File: src/rtl/dvi_timing_gen_pkg.sv
// rtl/dvi_timing_gen_pkg.sv - shared video timing defaults and raster FSM state encoding
//
// Purpose : timing constants for the 640x480@60 and 1024x768@60 modes,
//           and the WAIT_INIT/IDLE/RUN state type used by the timing generator.
// Ports   : none (package).
package dvi_timing_gen_pkg;

  // 640x480 @ 60 Hz, 25.175 MHz pixel clock
  localparam int VGA640_H_ACTIVE = 640;
  localparam int VGA640_H_FP     = 16;
  localparam int VGA640_H_SYNC   = 96;
  localparam int VGA640_H_BP     = 48;
  localparam int VGA640_V_ACTIVE = 480;
  localparam int VGA640_V_FP     = 10;
  localparam int VGA640_V_SYNC   = 2;
  localparam int VGA640_V_BP     = 33;

  // 1024x768 @ 60 Hz, 65 MHz pixel clock
  localparam int XGA1024_H_ACTIVE = 1024;
  localparam int XGA1024_H_FP     = 24;
  localparam int XGA1024_H_SYNC   = 136;
  localparam int XGA1024_H_BP     = 160;
  localparam int XGA1024_V_ACTIVE = 768;
  localparam int XGA1024_V_FP     = 3;
  localparam int XGA1024_V_SYNC   = 6;
  localparam int XGA1024_V_BP     = 29;

  typedef enum logic [1:0] {
    WAIT_INIT = 2'd0,
    IDLE      = 2'd1,
    RUN       = 2'd2
  } tg_state_e;

endpackage

File: src/rtl/dvi_timing_gen_sync_2ff.sv
// rtl/dvi_timing_gen_sync_2ff.sv - generic two-flop synchronizer, reset to 0
//
// Purpose : bring a single asynchronous level into the Clk domain.
// Ports   : Clk     in  clock of the destination domain
//           Reset_n in  synchronous active-low reset, clears both flops
//           d       in  asynchronous input level
//           q       out synchronized level (2 cycles of latency)
module sync_2ff (
  input  logic Clk,
  input  logic Reset_n,
  input  logic d,
  output logic q
);

  logic meta;

  always_ff @(posedge Clk) begin
    if (!Reset_n) begin
      meta <= 1'b0;
      q    <= 1'b0;
    end else begin
      meta <= d;
      q    <= meta;
    end
  end

endmodule

File: src/rtl/dvi_timing_gen.sv
// rtl/dvi_timing_gen.sv - raster timing generator gated by encoder init-done
//
// Purpose : holds syncs inactive until the DVI encoder reports init done, then
//           generates Hsync/Vsync/De, pixel coordinates and a one-cycle-early
//           pixel fetch request. Clk is the pixel clock.
// Ports   : Clk, Reset_n          pixel clock, synchronous active-low reset
//           Init_done             encoder configured (asynchronous, synchronized here)
//           Enable                request raster output (frames always complete)
//           Pixel_valid           FIFO has data for the current De pixel
//           Pixel_req             fetch strobe, one cycle ahead of De
//           Hsync, Vsync          syncs, asserted level HSYNC_POL / VSYNC_POL
//           De, X, Y              active video and its coordinates (0 when De low)
//           Frame_start           pulse with the first De of each frame
//           Underflow             sticky: De seen while Pixel_valid low
module dvi_timing_gen
  import dvi_timing_gen_pkg::*;
#(
  parameter int   H_ACTIVE  = VGA640_H_ACTIVE,
  parameter int   H_FP      = VGA640_H_FP,
  parameter int   H_SYNC    = VGA640_H_SYNC,
  parameter int   H_BP      = VGA640_H_BP,
  parameter int   V_ACTIVE  = VGA640_V_ACTIVE,
  parameter int   V_FP      = VGA640_V_FP,
  parameter int   V_SYNC    = VGA640_V_SYNC,
  parameter int   V_BP      = VGA640_V_BP,
  parameter logic HSYNC_POL = 1'b0,
  parameter logic VSYNC_POL = 1'b0,
  parameter int   CNT_W     = 12
) (
  input  logic             Clk,
  input  logic             Reset_n,
  input  logic             Init_done,
  input  logic             Enable,
  input  logic             Pixel_valid,
  output logic             Pixel_req,
  output logic             Hsync,
  output logic             Vsync,
  output logic             De,
  output logic [CNT_W-1:0] X,
  output logic [CNT_W-1:0] Y,
  output logic             Frame_start,
  output logic             Underflow
);

  localparam int H_TOTAL = H_ACTIVE + H_FP + H_SYNC + H_BP;
  localparam int V_TOTAL = V_ACTIVE + V_FP + V_SYNC + V_BP;

  localparam logic [CNT_W-1:0] H_LAST   = CNT_W'(H_TOTAL - 1);
  localparam logic [CNT_W-1:0] V_LAST   = CNT_W'(V_TOTAL - 1);
  localparam logic [CNT_W-1:0] H_ACT_C  = CNT_W'(H_ACTIVE);
  localparam logic [CNT_W-1:0] V_ACT_C  = CNT_W'(V_ACTIVE);
  localparam logic [CNT_W-1:0] HS_BEG   = CNT_W'(H_ACTIVE + H_FP);
  localparam logic [CNT_W-1:0] HS_END   = CNT_W'(H_ACTIVE + H_FP + H_SYNC);
  localparam logic [CNT_W-1:0] VS_BEG   = CNT_W'(V_ACTIVE + V_FP);
  localparam logic [CNT_W-1:0] VS_END   = CNT_W'(V_ACTIVE + V_FP + V_SYNC);

  tg_state_e        state, state_nxt;
  logic [CNT_W-1:0] h_cnt, v_cnt;
  logic             init_s;
  logic             run_ok;
  logic             h_last, frame_end;
  logic             act, hs, vs;

  sync_2ff u_init_sync (
    .Clk     (Clk),
    .Reset_n (Reset_n),
    .d       (Init_done),
    .q       (init_s)
  );

  // Qualifying with init_s blanks the decode in the same cycle the FSM is
  // forced back to WAIT_INIT, so no sync pulse or De is extended on exit.
  assign run_ok    = (state == RUN) && init_s;
  assign h_last    = (h_cnt == H_LAST);
  assign frame_end = h_last && (v_cnt == V_LAST);

  assign act = run_ok && (h_cnt < H_ACT_C) && (v_cnt < V_ACT_C);
  assign hs  = run_ok && (h_cnt >= HS_BEG) && (h_cnt < HS_END);
  assign vs  = run_ok && (v_cnt >= VS_BEG) && (v_cnt < VS_END);

  assign Pixel_req = act;

  always_ff @(posedge Clk) begin
    if (!Reset_n) begin
      state <= WAIT_INIT;
    end else begin
      state <= state_nxt;
    end
  end

  always_comb begin
    state_nxt = state;
    unique case (state)
      WAIT_INIT: if (init_s) state_nxt = IDLE;
      IDLE:      if (Enable) state_nxt = RUN;
      RUN:       if (frame_end && !Enable) state_nxt = IDLE;
      default:   state_nxt = WAIT_INIT;
    endcase
    if (!init_s) begin
      state_nxt = WAIT_INIT;
    end
  end

  // Counters only advance while staying in RUN; any other path lands on 0,
  // which also guarantees a fresh frame origin on every RUN entry.
  always_ff @(posedge Clk) begin
    if (!Reset_n || (state != RUN) || (state_nxt != RUN)) begin
      h_cnt <= '0;
      v_cnt <= '0;
    end else begin
      h_cnt <= h_last ? '0 : h_cnt + CNT_W'(1);
      if (h_last) begin
        v_cnt <= (v_cnt == V_LAST) ? '0 : v_cnt + CNT_W'(1);
      end
    end
  end

  always_ff @(posedge Clk) begin
    if (!Reset_n) begin
      De          <= 1'b0;
      X           <= '0;
      Y           <= '0;
      Frame_start <= 1'b0;
      Hsync       <= ~HSYNC_POL;
      Vsync       <= ~VSYNC_POL;
      Underflow   <= 1'b0;
    end else begin
      De          <= act;
      X           <= act ? h_cnt : '0;
      Y           <= act ? v_cnt : '0;
      Frame_start <= act && (h_cnt == '0) && (v_cnt == '0);
      Hsync       <= hs ? HSYNC_POL : ~HSYNC_POL;
      Vsync       <= vs ? VSYNC_POL : ~VSYNC_POL;
      Underflow   <= Underflow | (De & ~Pixel_valid);
    end
  end

endmodule

File: config.mk
export PLATFORM = asap7
export DESIGN_NAME = dvi_timing_gen
export DESIGN_NICKNAME = d
export VERILOG_FILES = /design/src/rtl/dvi_timing_gen_pkg.sv /design/src/rtl/dvi_timing_gen_sync_2ff.sv /design/src/rtl/dvi_timing_gen.sv
export SDC_FILE = /design/constraint.sdc
export NUM_CORES = 1
export LEC_CHECK = 0
export BUFFER_PORTS_ARGS = -buffer_cell BUFx2_ASAP7_75t_R
export CORE_ASPECT_RATIO = 1.2
export CORE_UTILIZATION = 63
export CORNER = TC
export CTS_BUF_LIST = BUFx4_ASAP7_75t_R
export CTS_CLUSTER_DIAMETER = 50
export DETAILED_ROUTE_END_ITERATION = 8
export PLACE_DENSITY = 0.94
export SLEW_MARGIN = 20
export SYNTH_ARGS = -nofsm -noshare
export SYNTH_HDL_FRONTEND = slang
export SYNTH_SLANG_ARGS = --single-unit
export TNS_END_PERCENT = 20
File: constraint.sdc
# times in ps, capacitances in fF
create_clock -name Clk -period 580 [get_ports Clk]
set_input_delay 58 -clock Clk [delete_from_list [all_inputs] [get_ports Clk]]
set_output_delay 58 -clock Clk [all_outputs]
set_load 10 [all_outputs]
==> impl_metrics.py, run 1 <==
metrics = {
    "setup_path": {
        "crit_fanout": 6,
        "r2r_start": "h_cnt[4]",
        "crit_arrival_ps": 315,
        "critical_path.endpoint_type": "output pin",
        "ff2ff_path_depth": 5,
        "r2r-end": "v_cnt[10]",
        "worstSetupPathType": "reg2out",
        "worstPathRequired_ps": 522,
        "r2r_slack_ps": 221,
        "cp-start-kind": "register",
    },
    "placed_design": {
        "gp_congestion": 0.484,
        "hpwl_um": 381,
        "io_buffers": 34,
        "place_worst_setup_slack_ps": 225,
    },
    "clocking": {
        "cts_tree": "built",
        "clkTransAtPathRegs_ps": 22,
        "clock_sinks": 57,
        "cts_resized": 0,
        "cts_root_buf": "BUFx4",
        "clk_latency_ps": 62,
        "cts_hold_buf": 0,
        "postCtsSetupBuffers": 0,
        "cts_buffers": 9,
        "clockBufferDepth": 2,
        "cts_max_level": 3,
    },
    "worst_hold_path": {
        "min_path_cells": 2,
        "min_to": "u_init_sync.meta",
        "hp-class": "in2reg",
        "hp-start": "Init_done",
    },
    "route": {
        "antenna_left": 0,
        "vias": 2048,
        "firstDrtPassIters": 2,
        "via_per_inst": 6.02,
        "drc": 0,
        "wl_um": 510,
        "drtIter0Drc": 48,
        "wl_per_cell_um": 1.50,
    },
    "global_route": {
        "grt_pass1_vias": 1906,
        "grt_start_max_net_pins": 18,
        "grt_pass1_wl_um": 837,
        "grtUsageTotal_pct": 8.19,
        "gr-total-overflow": 0,
    },
    "sta": {
        "clock.fmax_ghz": 2.68,
        "setup_slack_ps": 207,
        "drv_slew": 0,
        "rsz0062_at_grt": "false",
        "skew_ps": 4.18,
        "worst_pin_slew_ps": 181,
        "setup_violations": 0,
        "maxSlewHeadroom_pct": 43.4,
        "period_share_pct": 64.2,
        "finalCriticalPeriod_ps": 373,
        "fin_setup_tns_ps": 0,
        "hold_viol": 0,
    },
    "die": {
        "placement_rows": 28,
        "initial_core_util_pct": 65.8,
        "core_region_area_sq_um": 48.6,
        "die_area_sq_um": 83.3,
        "fp.dieH_um": 9.80,
        "io_pins": 35,
        "fp.dieW_um": 8.50,
    },
    "status": {
        "status": "finished, final reports clean",
    },
    "cells_and_area": {
        "diodes": 0,
        "area_delta_synth_final_pct": 15.7,
        "drive_gt1_share_pct": 28.2,
        "mostFrequentLayoutCells": "DFFHQNx1, INVx1, BUFx2",
        "final_common_cell": "DFFHQNx1",
        "final_nets": 284,
    },
    "synthesis": {
        "ys_seq_area_share_pct": 52.0,
        "yosysWarnings": 1,
        "avgSynthCellArea_sq_um": 0.134,
        "netlist_area_sq_um": 32.0,
        "ys_types": 25,
        "netlist_instances": 239,
        "ys_ff_latch": 57,
    },
    "flow_run": {
        "drv_cap": 0,
    },
    "power_and_ir_drop": {
        "ir_drop_mv": 1.39,
        "leakagePower_nw": 33.8,
        "p_total_mw": 0.201,
        "power_density_nw_per_um2": 5440,
    },
}
report_power, final:
| group | internal (mW) | switching [mW] |
|---|---|---|
| Sequential | 0.116 | 0.000266 |
| Clock | 0.0331 | 0.0475 |
| Combinational | 0.00119 | 0.00325 |
per-stage QoR:
stage	instances	util (%)	hold slack (ps)	instance area [sq um]
floorplan	243	-	60.3	32.1
global placement	324	73.1	61.5	35.5
detailed placement	324	73.1	62.8	35.5
CTS	340	76.1	12.8	37.0
global route	340	76.1	10.9	37.0
finish	340	76.1	13.6	37.0
cells in the mapped netlist:
master	instances	area [sq um]
NAND3x1	1	0.160
XNOR2x2	2	0.321
BUFx3	1	0.0875
OR5x1	7	0.816
XOR2x2	5	0.802
AND4x1	6	0.612
OR2x2	7	0.612
AND3x2	1	0.102
NOR2x1	17	1.49
BUFx6f	1	0.146
AND5x1	1	0.117
AO21x1	1	0.0875
INVx1	42	1.84
NAND2x1	15	1.31
OR4x1	7	0.714
AND2x2	11	0.962
OA21x2	2	0.204
TIELOx1	1	0.0437
DFFHQNx1	57	16.6
OA211x2	1	0.117
OR3x1	11	0.962
BUFx2	7	0.510
AND3x1	27	2.36
OAI21x1	7	0.816
AND2x4	1	0.146
cells by family (layout without fill, tap and decap cells):
group | count (synthesis) | count (layout) | share of synthesized area, %
compound gates | 11 | 11 | 3.83
xor+xnor | 7 | 7 | 3.51
buf+inv | 51 | 92 | 8.07
flops | 57 | 57 | 52.0
other cells | 1 | 5 | 0.137
simple gates | 112 | 112 | 32.4
how the worst max path moves through the flow:
stage	startpoint	end	slack [ps]	cells after the start
finish	h_cnt[9]	Pixel_req	207	4
global route	h_cnt[9]	Pixel_req	198	4
CTS	h_cnt[9]	Pixel_req	208	4
global placement	h_cnt[4]	v_cnt[10]	229	5
detailed placement	h_cnt[0]	v_cnt[10]	225	5
floorplan	h_cnt[9]	X[2]	238	7
flip-flops by register name, indices dropped and copies added, names as in the netlist, 2 cells and up:
name / cells
state: 2
Y: 12
v_cnt: 12
h_cnt: 12
X: 12
layout make-up:
type / count / area, sq um
clock buffers: 9 / 0.919
clock inverters: 7 / 0.569
fillers: 215 / 11.6
inverters: 42 / 1.84
multi-input cells: 130 / 12.7
flip-flops and latches: 57 / 16.6
well taps: 56 / 1.63
tie cells: 5 / 0.219
repair buffers: 34 / 2.48
worst max-delay path, stage by stage, from the launching register on:
cell      delay [ps]
DFFHQNx1          75
OR2x2             36
AND5x1            43
AND4x1            50
BUFx2             47
routing by layer:
metal | share of wire [%] | up-vias | routed length (um) | global-route usage [%]
M1 | - | 845 | - | -
M2 | 34 | 1063 | 172 | 15.8
M3 | 53 | 114 | 269 | 16.9
M4 | 9.8 | 26 | 50 | 3.94
M5 | 3.3 | 0 | 17 | 3.35
M6 | 0 | 0 | 0 | 0
M7 | 0 | - | 0 | 0
No activity file was read; power rests on OpenSTA's default activity.
==> run 2: changes to the inputs <==
- CORE_UTILIZATION: 63 -> 53
- PLACE_DENSITY: 0.94 -> 0.85
- clock period: 580 -> 320 ps (I/O delays scaled with it)
==> impl_metrics.py, run 2 (synthesis gave the netlist of run 1 again) <==
metrics = {
    "clocking": {
        "clock_sinks": 57,
        "clkTransAtPathRegs_ps": 22,
        "cts_max_level": 3,
        "cts_root_buf": "BUFx4",
        "cts_tree": "built",
        "clockBufferDepth": 2,
        "cts_buffers": 9,
        "clk_latency_ps": 61,
    },
    "sta": {
        "worst_pin_slew_ps": 102,
        "maxSlewHeadroom_pct": 68.3,
        "period_share_pct": 98.0,
        "hold_viol": 0,
        "finalCriticalPeriod_ps": 314,
        "fin_hold_ws_ps": 4.34,
        "drv_slew": 0,
        "fin_setup_tns_ps": 0,
        "rsz0062_at_grt": "false",
        "setup_violations": 0,
        "skew_ps": 4.04,
        "clock.fmax_ghz": 3.19,
    },
    "setup_path": {
        "r2r_start": "h_cnt[3]",
        "crit_top_cell": "OR5x1",
        "worstSetupPathType": "reg2reg",
        "cp-startpoint": "h_cnt[3]",
        "cp_num_buf_inv": 1,
        "critical_path.max_stage_delay_ps": 58,
        "r2r_slack_ps": 6,
        "cp-start-kind": "register",
        "worstPathRequired_ps": 377,
        "critical_path.endpoint_type": "register",
        "ff2ff_path_depth": 6,
        "crit_fanout": 10,
        "r2r-end": "h_cnt[1]",
        "crit_chain": "OR5x1 > BUFx6f > OR3x1 > OR5x1 > AND3x1 > AND2x2",
        "slowest_stage": "OR5x1",
        "crit_arrival_ps": 370,
        "cp_top_family": "simple AND/OR/NAND/NOR gates",
    },
    "route": {
        "vias": 2069,
        "wl_per_cell_um": 1.45,
        "wl_um": 528,
        "firstDrtPassIters": 2,
        "via_per_inst": 5.67,
        "drc": 0,
        "antenna_left": 0,
        "drtIter0Drc": 51,
    },
    "power_and_ir_drop": {
        "power_density_nw_per_um2": 9290,
        "p_total_mw": 0.362,
        "leakagePower_nw": 38.1,
        "ir_drop_mv": 1.98,
    },
    "die": {
        "initial_core_util_pct": 54.4,
        "placement_rows": 31,
        "die_area_sq_um": 95.5,
        "core_region_area_sq_um": 58.8,
        "fp.dieW_um": 9.09,
        "fp.dieH_um": 10.5,
        "io_pins": 35,
    },
    "status": {
        "status": "finished, final reports clean",
    },
    "cells_and_area": {
        "fill_cells": 312,
        "area_delta_synth_final_pct": 22.0,
        "final_nets": 303,
        "diodes": 0,
        "mostFrequentLayoutCells": "DFFHQNx1, INVx1, BUFx2",
        "drive_gt1_share_pct": 33.3,
        "final_common_cell": "DFFHQNx1",
        "stdcell_area_sq_um": 39.0,
        "final_util_pct": 66.4,
    },
    "global_route": {
        "grtUsageTotal_pct": 7.41,
        "grt_pass1_vias": 2111,
        "grt_pass1_wl_um": 867,
        "gr-total-overflow": 0,
        "grt_start_max_net_pins": 18,
    },
    "worst_hold_path": {
        "min_to": "X[8]",
        "min_path_cells": 2,
        "hp-start": "Reset_n",
        "hp-class": "in2reg",
    },
    "placed_design": {
        "io_buffers": 34,
        "gp_congestion": 0.495,
        "hpwl_um": 397,
        "place_area_sq_um": 37.0,
    },
    "flow_run": {
        "drv_cap": 0,
    },
}
## run 2: worst max-delay path by stage
stage | slack, ps | endpoint | depth (start not counted)
after global placement | 13 | v_cnt[10] | 5
final | 6 | h_cnt[1] | 6
after detailed placement | 8 | v_cnt[10] | 5
after global routing | 0.6 | Pixel_req | 4
after CTS | 1 | Pixel_req | 4
after floorplan | -15 | v_cnt[10] | 6
## run 2: metrics by stage
stage	std cells	setup WS (ps)
floorplan	243	-14.9
global route	365	0.570
global placement	344	13.1
CTS	363	1.26
finish	365	6.44
detailed placement	344	8.08
## run 2: power breakdown
part	internal, mW	switching [mW]
Combinational	0.00247	0.00595
Clock	0.0595	0.0837
Sequential	0.210	0.000474
## run 2: routing by layer
metal | part of all wire [%] | wire length (um) | GRT usage (%) | vias to the layer above
M1 | - | - | - | 883
M2 | 34 | 177 | 13.4 | 1060
M3 | 54 | 283 | 16.0 | 94
M4 | 8.9 | 47 | 3.22 | 32
M5 | 3.8 | 20 | 3.48 | 0
M6 | 0 | 0 | 0 | 0
M7 | 0 | 0 | 0 | -
## run 2: timing repair
| item | in CTS | in global routing |
|---|---|---|
| endpoints found under the setup margin | 1 | 2 |
| cloned | 0 | 0 |
| resized for setup | 3 | 1 |
| pin swaps | 0 | 1 |
| setup buffers | 1 | 2 |
| endpoints found under the hold margin | 2 | 0 |
| hold buffers | 2 | 0 |
## run 2: layout make-up
cell class | count | area [sq um] | area share [%]
Clock buffer | 9 | 0.919 | 2.36
Clock inverter | 7 | 0.554 | 1.42
Inverter | 42 | 1.84 | 4.71
Multi-Input combinational cell | 130 | 12.8 | 32.8
Sequential cell | 57 | 16.6 | 42.6
Tap cell | 62 | 1.81 | 4.64
Tie cell | 5 | 0.219 | 0.561
Timing Repair Buffer | 53 | 4.24 | 10.9
==> run 3: changes to the inputs <==
- CORE_UTILIZATION: 53 -> 63
- CTS_CLUSTER_SIZE: default -> 40
- PLACE_DENSITY: 0.85 -> 0.94
- clock period: 320 -> 400 ps (I/O delays scaled with it)
==> impl_metrics.py, run 3 (synthesis gave the netlist of run 1 again) <==
metrics = {
    "power_and_ir_drop": {
        "p_switching_mw": 0.0645,
        "swShare_pct": 23.1,
        "p_comb_share_pct": 2.4,
        "power_frac_clock_pct": 37.1,
        "internal_power_mw": 0.215,
        "ir_drop_mv": 1.53,
        "power_density_nw_per_um2": 7540,
        "leakagePower_nw": 34.0,
        "pwr-share-seq_pct": 60.5,
    },
    "die": {
        "die_area_sq_um": 83.3,
        "io_pins": 35,
        "core_region_area_sq_um": 48.6,
        "fp.dieH_um": 9.80,
        "initial_core_util_pct": 65.8,
        "placement_rows": 28,
        "fp.dieW_um": 8.50,
    },
    "cells_and_area": {
        "area_delta_synth_final_pct": 15.9,
        "seq_area_sq_um": 16.6,
        "mostFrequentLayoutCells": "DFFHQNx1, INVx1, BUFx2",
        "multi_input_area_sq_um": 12.7,
        "fill_cells": 221,
        "drive_gt1_share_pct": 28.7,
        "final_nets": 287,
        "final_common_cell": "DFFHQNx1",
        "instances_no_fill": 342,
        "diodes": 0,
    },
    "placed_design": {
        "io_buffers": 34,
        "hpwl_um": 387,
        "gp_congestion": 0.484,
        "dp_cells": 326,
    },
    "worst_hold_path": {
        "min_to": "Underflow",
        "hp-class": "in2reg",
        "min_path_cells": 3,
        "hp-start": "Pixel_valid",
    },
    "global_route": {
        "grt_pass1_wl_um": 878,
        "gr-total-overflow": 0,
        "grtUsageTotal_pct": 8.65,
        "grt_pass1_vias": 1944,
        "grt_start_max_net_pins": 18,
    },
    "clocking": {
        "cts_buffers": 9,
        "clkTransAtPathRegs_ps": 19,
        "clk_latency_ps": 60,
        "clockBufferDepth": 2,
        "cts_root_buf": "BUFx4",
        "cts_hold_buf": 1,
        "cts_tree": "built",
        "cts_max_level": 3,
        "postCtsSetupBuffers": 0,
        "cts_resized": 0,
        "clock_sinks": 57,
    },
    "setup_path": {
        "crit_arrival_ps": 409,
        "cp-start-kind": "register",
        "ff2ff_path_depth": 5,
        "worstSetupPathType": "reg2reg",
        "worstPathRequired_ps": 449,
        "r2r-end": "v_cnt[10]",
        "crit_fanout": 8,
        "critical_path.endpoint_type": "register",
        "cp-startpoint": "h_cnt[4]",
        "r2r_start": "h_cnt[4]",
        "r2r_slack_ps": 40,
    },
    "route": {
        "antenna_left": 0,
        "drtIter0Drc": 20,
        "vias": 2119,
        "firstDrtPassIters": 4,
        "wl_per_cell_um": 1.56,
        "via_per_inst": 6.20,
        "wl_um": 533,
        "drc": 0,
    },
    "sta": {
        "clock.fmax_ghz": 2.78,
        "finalCriticalPeriod_ps": 360,
        "fin_setup_tns_ps": 0,
        "rsz0062_at_grt": "false",
        "drv_slew": 0,
        "maxSlewHeadroom_pct": 44.0,
        "period_share_pct": 90.0,
        "setup_violations": 0,
        "hold_viol": 0,
        "worst_pin_slew_ps": 179,
        "skew_ps": 3.76,
    },
    "status": {
        "status": "finished, final reports clean",
    },
    "flow_run": {
        "drv_cap": 0,
    },
}
==> run 3: changes by cell type in the layout (fill, tap and decap cells not counted), sizes merged <==
cell / change
BUF: -16
INV: -1
==> run 3: final cells by class <==
class	instances	share of cell area, %
clock buffers	9	2.48
clock inverters	6	0.984
inverters	42	4.96
multi-input cells	130	34.3
flip-flops and latches	57	44.9
well taps	56	4.41
tie cells	5	0.591
repair buffers	37	7.36
==> run 3: worst max-delay path, stage by stage (launching register included) <==
cell	delay, ps
DFFHQNx1	71
OR5x1	77
OR5x1	72
OR5x1	67
XOR2x2	42
AND2x4	18
==> run 3: through the flow <==
stage	hold WS [ps]	area [sq um]	power (mW)	utilization, %	setup WS [ps]
after floorplan	46.0	32.1	0.180	-	58.4
after global placement	61.5	35.7	0.182	73.4	49.1
after detailed placement	62.2	35.7	0.182	73.4	44.5
after CTS	9.55	37.0	0.280	76.2	43.8
after global routing	8.26	37.0	0.286	76.2	35.4
final	10.3	37.0	0.279	76.2	40.1
==> run 3: worst max-delay path by stage <==
stage                            to  cells past startpoint  slack (ps)
after CTS                 v_cnt[10]                      5          44
after floorplan                X[2]                      7          58
final                     v_cnt[10]                      5          40
after detailed placement  v_cnt[10]                      5          45
after global routing      v_cnt[10]                      5          35
after global placement    v_cnt[10]                      5          49
==> run 3: power by group through the flow <==
stage	logic (mW)	registers [mW]	clock network, mW
after CTS	0.00660	0.169	0.104
after global placement	0.00634	0.175	0
final	0.00661	0.169	0.104
after detailed placement	0.00640	0.175	0
after global routing	0.00684	0.169	0.110
after floorplan	0.00464	0.175	0
==> run 3: per-layer routing <==
metal	wire, um	up-vias	track usage [%]
M2	178	1106	16.0
M1	-	850	-
M3	279	134	18.4
M7	0	-	0
M6	0	0	0
M5	19	0	3.50
M4	55	29	4.09
